File: src/rtl/mem_dump_pkg.sv
// Shared constants, state encoding and small helpers for the memory dump engine.
package mem_dump_pkg;

  localparam int unsigned NB_DATA_DEF    = 32;
  localparam int unsigned NB_ADDR_DEF    = 7;
  localparam int unsigned NB_BYTE_DEF    = 8;
  localparam int unsigned BYTES_PER_WORD = NB_DATA_DEF / NB_BYTE_DEF;

  typedef enum logic [2:0] {
    ST_IDLE      = 3'd0,
    ST_SET_ADDR  = 3'd1,
    ST_WAIT_READ = 3'd2,
    ST_CAPTURE   = 3'd3,
    ST_SEND      = 3'd4,
    ST_CHKSUM    = 3'd5,
    ST_DONE      = 3'd6
  } dump_state_e;

  function automatic int unsigned bytes_per_word(input int unsigned nb_data,
                                                 input int unsigned nb_byte);
    return nb_data / nb_byte;
  endfunction

  // Index counters need at least one bit even for a single-byte word.
  function automatic int unsigned idx_width(input int unsigned n);
    return (n > 1) ? $clog2(n) : 1;
  endfunction

endpackage

File: src/rtl/mem_dump_unit_if.sv
// Memory-side and UART-side signals of the dump engine, grouped with master/slave views.
interface mem_dump_unit_if
  import mem_dump_pkg::*;
#(
  parameter int unsigned NB_DATA = NB_DATA_DEF,
  parameter int unsigned NB_ADDR = NB_ADDR_DEF,
  parameter int unsigned NB_BYTE = NB_BYTE_DEF
);

  logic               start_i;
  logic [NB_DATA-1:0] data_read_i;
  logic               tx_ready_i;
  logic [NB_ADDR-1:0] addr_mem_debug_o;
  logic               select_debug_o;
  logic [NB_BYTE-1:0] tx_byte_o;
  logic               tx_valid_o;
  logic               busy_o;
  logic               done_o;

  // The dump engine drives the memory address and the transmit stream.
  modport master (
    input  start_i, data_read_i, tx_ready_i,
    output addr_mem_debug_o, select_debug_o, tx_byte_o, tx_valid_o, busy_o, done_o
  );

  modport slave (
    output start_i, data_read_i, tx_ready_i,
    input  addr_mem_debug_o, select_debug_o, tx_byte_o, tx_valid_o, busy_o, done_o
  );

endinterface

File: src/rtl/mem_dump_unit_word_serializer.sv
// Holds one memory word and presents it MSB byte first, advancing one byte per handshake.
module word_serializer
  import mem_dump_pkg::*;
#(
  parameter int unsigned NB_DATA = NB_DATA_DEF,
  parameter int unsigned NB_BYTE = NB_BYTE_DEF
) (
  input  logic               clock_i,
  input  logic               reset_i,
  input  logic               load_i,
  input  logic [NB_DATA-1:0] word_i,
  input  logic               shift_i,
  output logic [NB_BYTE-1:0] byte_o,
  output logic               last_o
);

  localparam int unsigned BPW   = bytes_per_word(NB_DATA, NB_BYTE);
  localparam int unsigned IDX_W = idx_width(BPW);

  logic [NB_DATA-1:0] shreg_q, shreg_d;
  logic [IDX_W-1:0]   idx_q, idx_d;
  logic               last_q, last_d;

  // Load wins over shift; shifted-out bytes are replaced by zeros.
  always_comb begin
    shreg_d = shreg_q;
    idx_d   = idx_q;
    if (load_i) begin
      shreg_d = word_i;
      idx_d   = '0;
    end else if (shift_i) begin
      shreg_d = shreg_q << NB_BYTE;
      idx_d   = idx_q + IDX_W'(1);
    end
    last_d = (idx_d == IDX_W'(BPW - 1));
  end

  always_ff @(posedge clock_i or negedge reset_i) begin
    if (!reset_i) begin
      shreg_q <= '0;
      idx_q   <= '0;
      last_q  <= 1'b0;
    end else begin
      shreg_q <= shreg_d;
      idx_q   <= idx_d;
      last_q  <= last_d;
    end
  end

  assign byte_o = shreg_q[NB_DATA-1 -: NB_BYTE];
  assign last_o = last_q;

endmodule

File: src/rtl/mem_dump_unit.sv
// Halted-pipeline memory dump: walks every data-memory word and streams its bytes to the UART.
// Define MEM_DUMP_CHECKSUM_EN to append an XOR checksum byte after the last data byte.
module mem_dump_unit
  import mem_dump_pkg::*;
#(
  parameter int unsigned NB_DATA = NB_DATA_DEF,
  parameter int unsigned NB_ADDR = NB_ADDR_DEF,
  parameter int unsigned NB_BYTE = NB_BYTE_DEF
) (
  input  logic            clock_i,
  input  logic            reset_i,
  mem_dump_unit_if.master bus
);

  localparam logic [NB_ADDR-1:0] ADDR_LAST = {NB_ADDR{1'b1}};

  dump_state_e        state_q, state_d;
  logic [NB_ADDR-1:0] cnt_q, cnt_d;
  logic               select_q, busy_q, valid_q, done_q;

  logic               ser_load, ser_shift, ser_last;
  logic [NB_DATA-1:0] ser_word;
  logic [NB_BYTE-1:0] ser_byte;
  logic               handshake;

`ifdef MEM_DUMP_CHECKSUM_EN
  logic [NB_BYTE-1:0] chk_q, chk_d;
`endif

  assign handshake = valid_q & bus.tx_ready_i;

  // Next-state, address counter and serializer control.
  always_comb begin
    state_d   = state_q;
    cnt_d     = cnt_q;
    ser_load  = 1'b0;
    ser_shift = 1'b0;
    ser_word  = bus.data_read_i;
`ifdef MEM_DUMP_CHECKSUM_EN
    chk_d     = chk_q;
`endif
    case (state_q)
      ST_IDLE: begin
        if (bus.start_i) begin
          state_d = ST_SET_ADDR;
          cnt_d   = '0;
`ifdef MEM_DUMP_CHECKSUM_EN
          chk_d   = '0;
`endif
        end
      end
      ST_SET_ADDR:  state_d = ST_WAIT_READ;
      ST_WAIT_READ: state_d = ST_CAPTURE;
      ST_CAPTURE: begin
        ser_load = 1'b1;
        state_d  = ST_SEND;
      end
      ST_SEND: begin
        if (handshake) begin
          ser_shift = 1'b1;
`ifdef MEM_DUMP_CHECKSUM_EN
          chk_d     = chk_q ^ ser_byte;
`endif
          if (ser_last) begin
            if (cnt_q == ADDR_LAST) begin
`ifdef MEM_DUMP_CHECKSUM_EN
              // Reuse the serializer to present the checksum as a normal byte.
              state_d  = ST_CHKSUM;
              ser_load = 1'b1;
              ser_word = NB_DATA'(chk_q ^ ser_byte) << (NB_DATA - NB_BYTE);
`else
              state_d  = ST_DONE;
              cnt_d    = '0;
`endif
            end else begin
              cnt_d   = cnt_q + NB_ADDR'(1);
              state_d = ST_SET_ADDR;
            end
          end
        end
      end
`ifdef MEM_DUMP_CHECKSUM_EN
      ST_CHKSUM: begin
        if (handshake) begin
          ser_shift = 1'b1;
          state_d   = ST_DONE;
          cnt_d     = '0;
        end
      end
`endif
      ST_DONE: state_d = ST_IDLE;
      default: state_d = ST_IDLE;
    endcase
  end

  always_ff @(posedge clock_i or negedge reset_i) begin
    if (!reset_i) begin
      state_q <= ST_IDLE;
      cnt_q   <= '0;
    end else begin
      state_q <= state_d;
      cnt_q   <= cnt_d;
    end
  end

  // Status outputs registered from the next state so they line up with the state register.
  always_ff @(posedge clock_i or negedge reset_i) begin
    if (!reset_i) begin
      select_q <= 1'b0;
      busy_q   <= 1'b0;
      valid_q  <= 1'b0;
      done_q   <= 1'b0;
    end else begin
      select_q <= (state_d != ST_IDLE) && (state_d != ST_DONE);
      busy_q   <= (state_d != ST_IDLE);
      valid_q  <= (state_d == ST_SEND) || (state_d == ST_CHKSUM);
      done_q   <= (state_d == ST_DONE);
    end
  end

`ifdef MEM_DUMP_CHECKSUM_EN
  always_ff @(posedge clock_i or negedge reset_i) begin
    if (!reset_i) begin
      chk_q <= '0;
    end else begin
      chk_q <= chk_d;
    end
  end
`endif

  word_serializer #(
    .NB_DATA (NB_DATA),
    .NB_BYTE (NB_BYTE)
  ) u_ser (
    .clock_i (clock_i),
    .reset_i (reset_i),
    .load_i  (ser_load),
    .word_i  (ser_word),
    .shift_i (ser_shift),
    .byte_o  (ser_byte),
    .last_o  (ser_last)
  );

  assign bus.addr_mem_debug_o = cnt_q;
  assign bus.select_debug_o   = select_q;
  assign bus.tx_byte_o        = ser_byte;
  assign bus.tx_valid_o       = valid_q;
  assign bus.busy_o           = busy_q;
  assign bus.done_o           = done_q;

endmodule

File: src/flat_wrapper.sv
// flat-port wrapper written by rule: the top's interface ports become plain ports
module mem_dump_unit_flat import mem_dump_pkg::*;
#(
  parameter int unsigned NB_DATA = NB_DATA_DEF,
  parameter int unsigned NB_ADDR = NB_ADDR_DEF,
  parameter int unsigned NB_BYTE = NB_BYTE_DEF
)
  (clock_i, reset_i, bus_start_i, bus_data_read_i, bus_tx_ready_i, bus_addr_mem_debug_o, bus_select_debug_o, bus_tx_byte_o, bus_tx_valid_o, bus_busy_o, bus_done_o);
  mem_dump_unit_if #(.NB_DATA(NB_DATA), .NB_ADDR(NB_ADDR), .NB_BYTE(NB_BYTE)) bus_i ();
  input  logic clock_i;
  input  logic reset_i;
  input wire logic [$bits(bus_i.start_i)-1:0] bus_start_i;
  input wire logic [$bits(bus_i.data_read_i)-1:0] bus_data_read_i;
  input wire logic [$bits(bus_i.tx_ready_i)-1:0] bus_tx_ready_i;
  output wire logic [$bits(bus_i.addr_mem_debug_o)-1:0] bus_addr_mem_debug_o;
  output wire logic [$bits(bus_i.select_debug_o)-1:0] bus_select_debug_o;
  output wire logic [$bits(bus_i.tx_byte_o)-1:0] bus_tx_byte_o;
  output wire logic [$bits(bus_i.tx_valid_o)-1:0] bus_tx_valid_o;
  output wire logic [$bits(bus_i.busy_o)-1:0] bus_busy_o;
  output wire logic [$bits(bus_i.done_o)-1:0] bus_done_o;
  assign bus_i.start_i = bus_start_i;
  assign bus_i.data_read_i = bus_data_read_i;
  assign bus_i.tx_ready_i = bus_tx_ready_i;
  assign bus_addr_mem_debug_o = bus_i.addr_mem_debug_o;
  assign bus_select_debug_o = bus_i.select_debug_o;
  assign bus_tx_byte_o = bus_i.tx_byte_o;
  assign bus_tx_valid_o = bus_i.tx_valid_o;
  assign bus_busy_o = bus_i.busy_o;
  assign bus_done_o = bus_i.done_o;
  mem_dump_unit #(.NB_DATA(NB_DATA), .NB_ADDR(NB_ADDR), .NB_BYTE(NB_BYTE)) u_core (.clock_i(clock_i), .reset_i(reset_i), .bus(bus_i));
endmodule
File: config.mk
export PLATFORM = asap7
export DESIGN_NAME = mem_dump_unit_flat
export DESIGN_NICKNAME = d
export VERILOG_FILES = /design/src/rtl/mem_dump_pkg.sv /design/src/rtl/mem_dump_unit_if.sv /design/src/rtl/mem_dump_unit_word_serializer.sv /design/src/rtl/mem_dump_unit.sv /design/src/flat_wrapper.sv
export SDC_FILE = /design/constraint.sdc
export NUM_CORES = 1
export LEC_CHECK = 0
export BUFFER_PORTS_ARGS = -buffer_cell BUFx4_ASAP7_75t_R
export CORE_MARGIN = 1.5
export CORE_UTILIZATION = 55
export CORNER = BC
export CTS_BUF_LIST = BUFx4_ASAP7_75t_R BUFx8_ASAP7_75t_R
export DETAILED_ROUTE_END_ITERATION = 16
export PLACE_DENSITY = 0.91
export SYNTH_ARGS = -nofsm -noshare
export SYNTH_HDL_FRONTEND = slang
export SYNTH_HIERARCHICAL = 1
export SYNTH_MINIMUM_KEEP_SIZE = 0
export SYNTH_SLANG_ARGS = --single-unit
export TNS_END_PERCENT = 10
File: constraint.sdc
# times in ps, capacitances in fF
create_clock -name clock_i -period 520 [get_ports clock_i]
set_input_delay 104 -clock clock_i [delete_from_list [all_inputs] [get_ports clock_i]]
set_output_delay 104 -clock clock_i [all_outputs]
set_load 0.5 [all_outputs]
After elaboration in Yosys (flattened, before gate mapping). Index checks and enable logic that the tools add are counted.

Add/sub/neg operators: 2. Mux-type cells: 17. Bitwise gates (word level): 1. Equality and inequality tests: 13. Reductions and logical operators: 7.

Operator list (number): two-way mux 32 bit (2); two-way mux 7 bit (4); case mux 3 bit (5 select lines) (1); case mux 7 bit (2 select lines) (1); == test 3 bit, second input constant (4); two-way mux 3 bit (4); adder 7 x 1 -> 7 bit, second input constant (1); == test 7 bit, second input constant (1); == test 3 x 2 -> 1 bit, second input constant (2); two-way mux 2 bit (2); inequality test 2 bit, second input constant (2); AND reduction 4 bit (1); nonzero test 2 bit (2); == test 3 x 1 -> 1 bit, second input constant (1); logical NOT 3 bit (1); two-way mux 1 bit (3); inequality test 3 bit, second input constant (1); nonzero test 3 bit (1); adder 2 x 1 -> 2 bit, second input constant (1); == test 2 bit, second input constant (1); inequality test 2 x 1 -> 1 bit, second input constant (1); bitwise AND 1 bit (1); logical AND 1 bit (1); logical OR 1 bit (1).

Input bits: 36. Output and inout port bits: 19. Register bits after elaboration: 49. Word-level logic and storage cells: 49.

Depth between registers and ports, before layout. Gate-level depths: netlist (run 1).

Word-level depth: 7. Depth in mapped cells: 7. Depth with buffers taken out: 5.

Cells and area by module. Netlist (run 1), hierarchy kept.

By module, submodules not included: word_serializer (area an instance 26.915 um^2, cells each 179, instances 1); mem_dump_unit (area an instance 11.358 um^2, cells each 83, instances 1).

Worst setup path before layout (run 1). Ideal clock, no wire load.

Path kind: input to register. Start: input port bus_tx_ready_i. End: register u_core.u_ser.shreg_q[19]. Buffers on the path: 2. Cell stages on the path: 5. Required time: 505.4 ps. Arrival: 201.5 ps. Setup slack: 303.9 ps. Cells stage by stage: AND3x1 BUFx12f BUFx12f OA211x2 AO21x2.

Cells in the longest elaborated chain, start to end: 4.

Ends and longest elaborated chain: from (decl) (RTL line flat_wrapper.sv:14) `input wire logic [$bits(bus_i.tx_ready_i)-1:0] bus_tx_ready_i;`; bitwise AND 1 bit (RTL line mem_dump_unit.sv:30) `assign handshake = valid_q & bus.tx_ready_i;`; two-way mux 1 bit (RTL line mem_dump_unit.sv:59) `if (handshake) begin`; two-way mux 1 bit (RTL line mem_dump_unit.sv:42) `case (state_q)`; nonzero test 2 bit (no line); to (signal assigned) (RTL line mem_dump_unit_word_serializer.sv:44) `shreg_q <= shreg_d;`; to (decl) (RTL line mem_dump_unit_word_serializer.sv:20) `logic [NB_DATA-1:0] shreg_q, shreg_d;`.

No other way between the ends. A chain may end at the register's enable or synchronous reset.

Final worst setup path (run 1).
Start: register u_core.state_q[1]. End: register u_core.u_ser.shreg_q[24].

Cells in the longest elaborated chain, start to end: 3. Elaborated cells on any way between the ends: 6. Classes of those cells: eq/ne (2); mux (3); reduce/logical (1).

Ends and longest elaborated chain: from (decl) (RTL line mem_dump_unit.sv:17) `dump_state_e state_q, state_d;`; from (signal assigned) (RTL line mem_dump_unit.sv:101) `state_q <= state_d;`; == test 3 x 2 -> 1 bit (*) (RTL line mem_dump_unit.sv:42); two-way mux 1 bit (*) (RTL line mem_dump_unit.sv:42); via u_core.ser_load (RTL line mem_dump_unit.sv:21) `logic ser_load, ser_shift, ser_last;`; two-way mux 32 bit or nonzero test 2 bit (tied branches).

The timed path passes the listed nets; every way through them passes the cells marked *.

==> results of run 1 <==
## stage by stage
| stage | total power, mW | cell area, µm² | worst slack (ps) | instances |
|---|---|---|---|---|
| floorplan | 0.491 | 40.3 | 304 | 309 |
| CTS | 0.597 | 45.6 | 242 | 407 |
| detailed placement | 0.521 | 44.8 | 217 | 400 |
| global placement | 0.514 | 44.8 | 219 | 400 |
| global route | 0.615 | 45.6 | 227 | 407 |
| finish | 0.597 | 45.6 | 232 | 407 |
## registers in the layout, indices dropped and copies added, names as in the netlist, 2 cells and up
register / count
u_core/state_q: 3
u_core/u_ser/shreg_q: 32
u_core/bus.addr_mem_debug_o: 7
u_core/u_ser/idx_q: 2
## critical path, stage by stage, from the launching register on
cell and delay [ps]:
DFFASRHQNx1 56, INVx1 18, AND3x1 86, INVx6 40, OA211x2 49, AO21x2 18
## path summary, 6_finish.rpt
| check | start | to | slack (ps) |
|---|---|---|---|
| max | u_core/state_q[1] | u_core/u_ser/shreg_q[24] | 232 |
| min | u_core/u_ser/idx_q[1] | u_core/u_ser/last_o | 49 |
| max reg2reg | u_core/state_q[1] | u_core/u_ser/shreg_q[24] | 232 |
| min reg2reg | u_core/u_ser/idx_q[1] | u_core/u_ser/last_o | 49 |
| max in group asynchronous | reset_i | u_core/u_ser/shreg_q[10] | 419 |
| min in group asynchronous | reset_i | u_core/state_q[0] | 73 |
## power by group through the flow
stage | Clock [mW] | Combinational, mW | Sequential (mW)
after floorplan | 0 | 0.246 | 0.245
after global placement | 0 | 0.264 | 0.250
after detailed placement | 0 | 0.268 | 0.252
after CTS | 0.0792 | 0.269 | 0.248
after global routing | 0.0829 | 0.281 | 0.252
final | 0.0795 | 0.269 | 0.249
## layout make-up
cell class | instances | area, µm²
Sequential cell | 49 | 18.6
Tap cell | 60 | 1.75
Timing Repair Buffer | 54 | 5.51
Tie cell | 49 | 2.14
Inverter | 44 | 2.00
Clock buffer | 7 | 0.787
Fill cell | 328 | 21.7
Multi-Input combinational cell | 144 | 14.9
## metal layers
layer / routed length, µm / vias up / global-route usage [%] / part of all wire [%]
M1: - / 971 / - / -
M2: 236 / 1370 / 14.3 / 35
M3: 326 / 167 / 12.7 / 48
M4: 59 / 43 / 1.79 / 8.7
M5: 54 / 0 / 3.93 / 8.0
M6: 0 / 0 / 0 / 0
M7: 0 / - / 0 / 0
## kinds of logic after synthesis
| kind of cell | count (synthesis) |
|---|---|
| compound gates | 81 |
| buf+inv | 67 |
| simple gates | 61 |
| flops | 49 |
| xor+xnor | 2 |
| other cells | 2 |
## layout by cell type (no fill, tap or decap)
master | Yosys | layout
OA21x2 | 10 | 10
NAND2x1 | 27 | 27
OAI21x1 | 13 | 13
INVx6 | 1 | 1
AND4x1 | 1 | 1
NOR2x1 | 4 | 4
AND3x2 | 1 | 2
TIEHIx1 | 2 | 49
AND2x2 | 4 | 4
DFFASRHQNx1 | 49 | 49
BUFx8 | 0 | 1
OR2x2 | 1 | 1
OR4x2 | 2 | 2
OA211x2 | 26 | 26
OR2x4 | 1 | 1
AO21x1 | 6 | 6
OR4x1 | 1 | 1
NAND3x1 | 1 | 1
OR3x2 | 1 | 1
INVx1 | 43 | 43
OR3x4 | 1 | 1
NOR2x2 | 1 | 1
XOR2x2 | 1 | 1
OR3x1 | 6 | 6
AO31x2 | 1 | 1
BUFx4 | 0 | 60
AND3x1 | 9 | 8
XNOR2x2 | 1 | 1
AO21x2 | 25 | 25
==> results.py, run 1 <==
metrics = {
    "timing": {
        "fin_hold_ws_ps": 49.3,
        "tightest_slew_ps": 189,
        "relSlewSlack_pct": 41.0,
        "slew_viol_final": 0,
        "skew_ps": 2.75,
        "fin_crit_sh_pct": 55.3,
        "setup_viol": 0,
        "period_minus_slack_ps": 288,
        "rsz0062_at_grt": "no",
        "fmax_mhz": 3480,
        "tns_ps": 0,
        "hold_viol_final": 0,
    },
    "synth": {
        "yosysTopAreaCell": "DFFASRHQNx1",
        "yosysMostFrequentCell": "DFFASRHQNx1",
        "synth_seq_area_share_pct": 48.5,
        "yosys_warnings": 34,
        "ys_ff_latch": 49,
        "synth_top_flop_cell": "DFFASRHQNx1",
        "synth-compound-area-share_pct": 23.2,
        "synth_comb_area_leader": "compound AO/OA/AOI/OAI gates",
        "ys_async_sr_fraction_pct": 100,
        "synth-simple-area-share_pct": 14.8,
        "synth_top_area_share_pct": 48.5,
        "synth_cell_types": 32,
        "syn_inst": 262,
        "synthTopCellsByCount": "49 x DFFASRHQNx1, 43 x INVx1, 27 x NAND2x1",
        "synth-xor-area-share_pct": 0.838,
        "synth_area_leaders": "DFFASRHQNx1 49%, OA211x2 7.9%, AO21x2 6.7%",
        "syn_area_um2": 38.3,
        "synth-adder-area-share_pct": 0,
        "synth_area_per_cell_um2": 0.146,
    },
    "run_status": {
        "outcome": "finished, final reports clean",
    },
    "place": {
        "place.gp.congestion": 0.529,
        "hpwlAfterDp_um": 498,
        "port_buffers": 54,
    },
    "cts": {
        "cts_resized": 0,
        "path_clk_slew_ps": 19,
        "clock_latency_ps": 43,
        "htree_levels": 2,
        "cts_setup_buffers": 0,
        "cts_buffers": 5,
        "clock_sink_count": 49,
        "cts_root_buffer": "BUFx4",
        "clockBufferDepth": 2,
        "tritoncts": "done",
        "hold_buffers": 0,
    },
    "layout": {
        "fin_util_pct": 67.7,
        "syn2layout_area_growth_pct": 19.2,
        "drive_gt1_share_pct": 40.1,
        "nets": 383,
        "antennaDiodeCount": 0,
    },
    "worst_setup_path": {
        "setup.worst_path.end_class": "register",
        "cp-start-kind": "register",
        "rr_worst_depth": 5,
        "cp_max_fo": 41,
        "arrival_ps": 326,
        "required_ps": 558,
        "critPathKind": "register to register",
    },
    "floorplan": {
        "start_util_pct": 56.8,
        "std_cell_rows": 30,
        "die_h_um": 11.3,
        "ios": 55,
        "die_area_um2": 129,
        "coreArea_um2": 67.4,
        "dieWidth_um": 11.3,
    },
    "hold_path": {
        "hold_depth": 2,
        "hold_class": "register to register",
    },
    "detailed_routing": {
        "drt_iter0_markers": 152,
        "post-route-drc-count": 0,
        "drt-pass1-iter-count": 6,
        "routedWlPerCell_um": 1.66,
        "viasPerCell": 6.27,
        "num_vias": 2551,
        "ant_nets": 0,
        "wl_um": 677,
    },
    "power_and_ir_drop": {
        "power.leakage_nw": 22.5,
        "p_sw_share_pct": 31.6,
        "p_clk_share_pct": 13.3,
        "seq_power_share_pct": 41.7,
        "power_density_nw_per_um2": 13100,
        "p_sw_mw": 0.189,
        "power.internal_mw": 0.408,
        "combPwrFrac_pct": 45.0,
        "ir_drop_v": 0.00301,
    },
    "global_route": {
        "grtUsageTotal_pct": 6.63,
        "grt_pass1_vias": 2390,
        "grt_pass1_wl_um": 1100,
        "grt_max_degree": 59,
        "overflow": 0,
    },
    "run": {
        "maxCapViolCount": 0,
    },
}
(Power assumes the default switching activity.)
==> run 2, diff against run 1 <==
ABC_AREA = 1   (was not set)
PLACE_DENSITY = 0.9   (was 0.91)
clock period = 280 ps   (was 520 ps; I/O delays follow)
==> run 2 against run 1 <==
Effect of this change: hold slack worse by 26 ps; critical endpoint is now u_core/u_ser/shreg_q[10]; clock power is 71% higher; cell area is 12% higher; first-iteration DRC count is 49% lower; critical path type unchanged; register-to-register slack worse by 190 ps; count of clock-buffer cells in the layout is 1 lower; highest routed layer unchanged; critical path depth is 3 higher; wire length is 1.3% higher; total power is 120% higher; synthesized area is 11% higher; die area is 8.2% higher.
==> results.py, run 2 <==
metrics = {
    "power_and_ir_drop": {
        "power.internal_mw": 0.743,
        "ir_drop_v": 0.00680,
        "p_sw_share_pct": 42.9,
        "combPwrFrac_pct": 53.5,
        "p_clk_share_pct": 10.5,
        "seq_power_share_pct": 36.0,
        "power_density_nw_per_um2": 25500,
        "p_sw_mw": 0.557,
        "power.leakage_nw": 24.9,
    },
    "global_route": {
        "grt_max_degree": 50,
        "grt_pass1_wl_um": 1160,
        "grt_pass1_vias": 2562,
        "grtUsageTotal_pct": 6.26,
        "overflow": 0,
    },
    "cts": {
        "htree_levels": 2,
        "clock_sink_count": 49,
        "clockBufferDepth": 2,
        "cts_buffers": 5,
        "hold_buffers": 0,
        "clock_latency_ps": 43,
        "cts_resized": 0,
        "cts_root_buffer": "BUFx4",
        "tritoncts": "done",
        "path_clk_slew_ps": 20,
        "cts_setup_buffers": 0,
    },
    "worst_setup_path": {
        "cp_num_buf_inv": 3,
        "reg2reg_from": "u_core/state_q[2]",
        "cp-start-kind": "register",
        "crit_chain": "INVx3 -> AND3x4 -> INVx1 -> NOR2x1 -> NOR2x2 -> INVx2 -> OAI21x1 -> NAND2x1",
        "rr_worst_depth": 8,
        "worst_path_max_delay_cell": "DFFASRHQNx1",
        "r2r_end": "u_core/u_ser/shreg_q[10]",
        "arrival_ps": 263,
        "setup.worst_path.end_class": "register",
        "required_ps": 310,
        "critPathKind": "register to register",
        "r2r_setup_slack_ps": 47,
        "cp_max_fo": 20,
        "cpPeakStageDelay_ps": 64,
        "critPathTopFamily": "buffers and inverters",
    },
    "layout": {
        "multiInputGateArea_um2": 19.2,
        "layout_common_cells": "60 x BUFx4, 52 x INVx1, 49 x NAND2x1, 49 x DFFASRHQNx1, 49 x TIEHIx1",
        "final_common_cell": "BUFx4",
        "antennaDiodeCount": 0,
        "seq_area_um2": 18.6,
        "fin_cells": 474,
        "drive_gt1_share_pct": 26.8,
        "largest_reg_flops": 32,
        "nets": 445,
        "syn2layout_area_growth_pct": 19.6,
        "fillers": 398,
        "largest_register": "u_core/u_ser/shreg_q",
    },
    "floorplan": {
        "std_cell_rows": 32,
        "die_h_um": 11.8,
        "start_util_pct": 56.3,
        "dieWidth_um": 11.8,
        "coreArea_um2": 75.6,
        "die_area_um2": 139,
        "ios": 55,
    },
    "timing": {
        "period_minus_slack_ps": 233,
        "tns_ps": 0,
        "slew_viol_final": 0,
        "fmax_mhz": 4300,
        "tightest_slew_ps": 121,
        "relSlewSlack_pct": 62.2,
        "hold_viol_final": 0,
        "skew_ps": 3.09,
        "rsz0062_at_grt": "no",
        "fin_crit_sh_pct": 83.1,
        "setup_viol": 0,
    },
    "run": {
        "maxCapViolCount": 0,
    },
    "detailed_routing": {
        "dr_wl_m3_um": 334,
        "routedWlPerCell_um": 1.45,
        "drt_iter0_markers": 77,
        "viasPerCell": 5.70,
        "ant_nets": 0,
        "wl_m4_um": 59,
        "post-route-drc-count": 0,
        "num_vias": 2702,
        "drt-m2-wl_um": 257,
        "drt-pass1-iter-count": 3,
        "wl_um": 686,
    },
    "hold_path": {
        "hold_class": "primary input to async pin",
    },
    "synth": {
        "synth_area_leaders": "DFFASRHQNx1 44%, NAND2x1 10%, OAI21x1 9.0%",
        "yosys_warnings": 34,
        "synth_top_area_share_pct": 43.6,
        "syn_area_um2": 42.6,
        "syn_inst": 319,
        "synthTopCellsByCount": "52 x INVx1, 49 x DFFASRHQNx1, 49 x NAND2x1",
        "yosysMostFrequentCell": "INVx1",
        "synth_area_per_cell_um2": 0.134,
        "synth_seq_area_share_pct": 43.6,
        "ys_ff_latch": 49,
        "synth_cell_types": 29,
        "yosysTopAreaCell": "DFFASRHQNx1",
        "ys_async_sr_fraction_pct": 100,
        "synth_top_flop_cell": "DFFASRHQNx1",
    },
    "place": {
        "hpwlAfterDp_um": 518,
        "port_buffers": 54,
        "place.gp.congestion": 0.543,
        "dp.cells": 466,
    },
    "run_status": {
        "outcome": "finished, final reports clean",
    },
}
run 2: through the flow:
stage / setup WS [ps] / hold slack, ps / instance area [µm²] / power, mW / utilization (%)
after floorplan: 86.0 / 37.7 / 44.6 / 1.10 / -
after global placement: 57.9 / 38.5 / 50.2 / 1.16 / 66.4
after detailed placement: 53.8 / 39.1 / 50.2 / 1.17 / 66.4
after CTS: 50.9 / 26.9 / 50.9 / 1.30 / 67.4
after global routing: 41.1 / 26.3 / 50.9 / 1.35 / 67.4
final: 47.3 / 23.2 / 50.9 / 1.30 / 67.4
run 2: layout make-up:
class                           instances  area share, %
Sequential cell                        49           36.5
Timing Repair Buffer                   58           11.5
Clock inverter                          2          0.229
Multi-Input combinational cell        190           37.7
Tie cell                               49           4.21
Inverter                               56           5.07
Tap cell                               64           3.66
Clock buffer                            6           1.20
run 2: logic make-up after synthesis:
family                    after synthesis  share of synthesized area (%)
AOI/OAI and AO/OA                      64                           17.2
xor gates and xnor gates                1                          0.377
buffers and inverters                  78                           11.1
DFF                                    49                           43.6
other                                   2                          0.205
and+or+nand+nor                       125                           27.5
run 2: power by group through the flow:
stage	combinational, mW	clock (mW)	sequential [mW]
2_1_floorplan	0.637	0	0.460
3_3_place_gp	0.688	0	0.473
3_5_place_dp	0.695	0	0.476
4_1_cts	0.698	0.138	0.468
5_1_grt	0.731	0.144	0.473
6_report	0.696	0.136	0.468
run 2: worst max-delay path by stage:
stage / from / end / slack (ps) / cells past startpoint
2_1_floorplan: u_core/state_q[1] / u_core/u_ser/last_o / 86 / 7
3_3_place_gp: u_core/state_q[2] / u_core/u_ser/shreg_q[11] / 58 / 8
3_5_place_dp: u_core/state_q[2] / u_core/u_ser/shreg_q[26] / 54 / 8
4_1_cts: u_core/state_q[2] / u_core/u_ser/shreg_q[26] / 51 / 8
5_1_grt: u_core/state_q[2] / u_core/u_ser/shreg_q[9] / 41 / 8
6_report: u_core/state_q[2] / u_core/u_ser/shreg_q[10] / 47 / 8
run 2: routing by layer:
layer | global-route usage (%) | vias to the layer above | part of all wire, %
M1 | - | 1087 | -
M2 | 14.2 | 1446 | 37
M3 | 12.3 | 135 | 49
M4 | 1.74 | 34 | 8.6
M5 | 2.47 | 0 | 5.1
M6 | 0 | 0 | 0
M7 | 0 | - | 0
run 2: worst register-to-register path, stage delays in order, from the launching register on:
cell and delay, ps:
DFFASRHQNx1 64, INVx3 12, AND3x4 24, INVx1 13, NOR2x1 16, NOR2x2 12, INVx2 40, OAI21x1 30
NAND2x1 11
==> run 3, diff against run 2 <==
CORE_UTILIZATION = 53   (was 55)
PLACE_DENSITY = 0.91   (was 0.9)
clock period = 195 ps   (was 280 ps; I/O delays follow)
==> run 3 against run 2 <==
Effect of this change: combinational power rose by 52%; critical path depth down 1; utilization up 0.21 points; setup slack worse by 41 ps; sequential share of layout area decreased by 0.78 points; die area grew 2.8%; critical endpoint is now u_core/bus.tx_valid_o.
==> results.py, run 3 (synthesized netlist as in run 2, its figures left out) <==
metrics = {
    "run_status": {
        "outcome": "finished, final reports clean",
    },
    "floorplan": {
        "dieWidth_um": 12.0,
        "die_h_um": 12.0,
        "std_cell_rows": 32,
        "coreArea_um2": 77.0,
        "start_util_pct": 55.3,
        "die_area_um2": 143,
        "ios": 55,
    },
    "power_and_ir_drop": {
        "power.leakage_nw": 26.2,
        "power_density_nw_per_um2": 37100,
        "ir_drop_v": 0.0106,
    },
    "cts": {
        "clock_latency_ps": 42,
        "path_clk_slew_ps": 19,
        "hold_buffers": 0,
        "htree_levels": 2,
        "cts_root_buffer": "BUFx4",
        "cts_buffers": 5,
        "tritoncts": "done",
        "clock_sink_count": 49,
        "clockBufferDepth": 2,
    },
    "timing": {
        "fin_hold_ws_ps": 11.0,
        "setup_viol": 0,
        "relSlewSlack_pct": 71.5,
        "rsz0062_at_grt": "no",
        "tightest_slew_ps": 91.2,
        "fmax_mhz": 5300,
        "slew_viol_final": 0,
        "setup_ws_ps": 6.14,
        "hold_viol_final": 0,
        "fin_crit_sh_pct": 96.8,
        "period_minus_slack_ps": 189,
        "tns_ps": 0,
        "skew_ps": 2.40,
    },
    "global_route": {
        "grt_pass1_wl_um": 1240,
        "grt_max_degree": 50,
        "overflow": 0,
        "grtUsageTotal_pct": 6.61,
        "grt_pass1_vias": 2784,
    },
    "detailed_routing": {
        "wl_um": 723,
        "ant_nets": 0,
        "dr_wl_m3_um": 339,
        "num_vias": 2785,
        "viasPerCell": 5.77,
        "routedWlPerCell_um": 1.50,
        "drt-m2-wl_um": 269,
        "drt_iter0_markers": 52,
        "post-route-drc-count": 0,
        "drt-pass1-iter-count": 3,
        "wl_m4_um": 70,
    },
    "worst_setup_path": {
        "setup.worst_path.end_class": "register",
        "crit_chain": "BUFx3 -> NOR2x1 -> AND2x2 -> BUFx3 -> AO21x2 -> INVx1 -> NOR2x1",
        "required_ps": 226,
        "cp-start-kind": "register",
        "cpPeakStageDelay_ps": 46,
        "critPathKind": "register to register",
        "worst_path_max_delay_cell": "DFFASRHQNx1",
        "arrival_ps": 220,
        "cp_max_fo": 20,
    },
    "place": {
        "hpwlAfterDp_um": 576,
        "port_buffers": 54,
        "place.gp.congestion": 0.555,
        "place_ws_ps": 9.87,
        "dp.cells": 475,
        "placed_area_um2": 51.2,
    },
    "hold_path": {
        "hold_class": "primary input to async pin",
    },
    "layout": {
        "antennaDiodeCount": 0,
        "final_common_cell": "BUFx4",
        "largest_register": "u_core/u_ser/shreg_q",
        "nets": 455,
        "layout_common_cells": "60 x BUFx4, 52 x INVx1, 49 x NAND2x1, 49 x DFFASRHQNx1, 49 x TIEHIx1",
        "largest_reg_flops": 32,
        "drive_gt1_share_pct": 28.4,
        "fin_cells": 483,
        "final_area_um2": 52.1,
        "syn2layout_area_growth_pct": 22.2,
    },
    "run": {
        "maxCapViolCount": 0,
    },
}
==> run 3: cell type report <==
cell class / instances / area (µm²)
clock buffers: 7 / 0.787
fillers: 385 / 24.9
inverters: 56 / 2.58
multi-input cells: 190 / 19.2
flip-flops and latches: 49 / 18.6
well taps: 64 / 1.87
tie cells: 49 / 2.14
repair buffers: 68 / 6.91
==> run 3: path summary, 6_finish.rpt <==
path	start	endpoint	slack, ps	cells past startpoint
max	u_core/state_q[1]	u_core/bus.tx_valid_o	6	7
min	reset_i	u_core/u_ser/shreg_q[19]	11	1
max reg2reg	u_core/state_q[1]	u_core/bus.tx_valid_o	6	7
min reg2reg	u_core/u_ser/shreg_q[2]	u_core/u_ser/shreg_q[2]	39	1
max in group asynchronous	reset_i	u_core/bus.select_debug_o	162	1
min in group clock_i	bus_data_read_i[2]	u_core/u_ser/shreg_q[2]	11	3
==> run 3: timing repair <==
action | CTS | global route
setup buffers | 0 | 1
resized for setup | 0 | 0
endpoints found under the setup margin | 0 | 3
endpoints found under the hold margin | 0 | 0
==> run 3: metal layers <==
layer	track usage, %	vias up	part of all wire, %
M7	0	-	0
M6	0	0	0
M5	2.80	0	6.1
M4	2.15	31	9.7
M3	12.9	144	47
M2	14.6	1504	37
M1	-	1106	-
==> run 3: metrics by stage <==
stage | power (mW) | util (%)
4_1_cts | 1.93 | 67.5
5_1_grt | 2.01 | 67.6
3_3_place_gp | 1.71 | 66.5
6_report | 1.93 | 67.6
2_1_floorplan | 1.57 | -
3_5_place_dp | 1.73 | 66.5
==> run 3: power by group <==
part	internal (mW)	switching (mW)
Clock	0.0970	0.115
Sequential	0.562	0.0951
Combinational	0.461	0.602
==> run 3: critical path, delay by kind of cell, from the launching register on <==
kind	cells	cell delay (ps)
compound gates	1	22
flops	1	46
simple gates	3	45
buf+inv	3	60
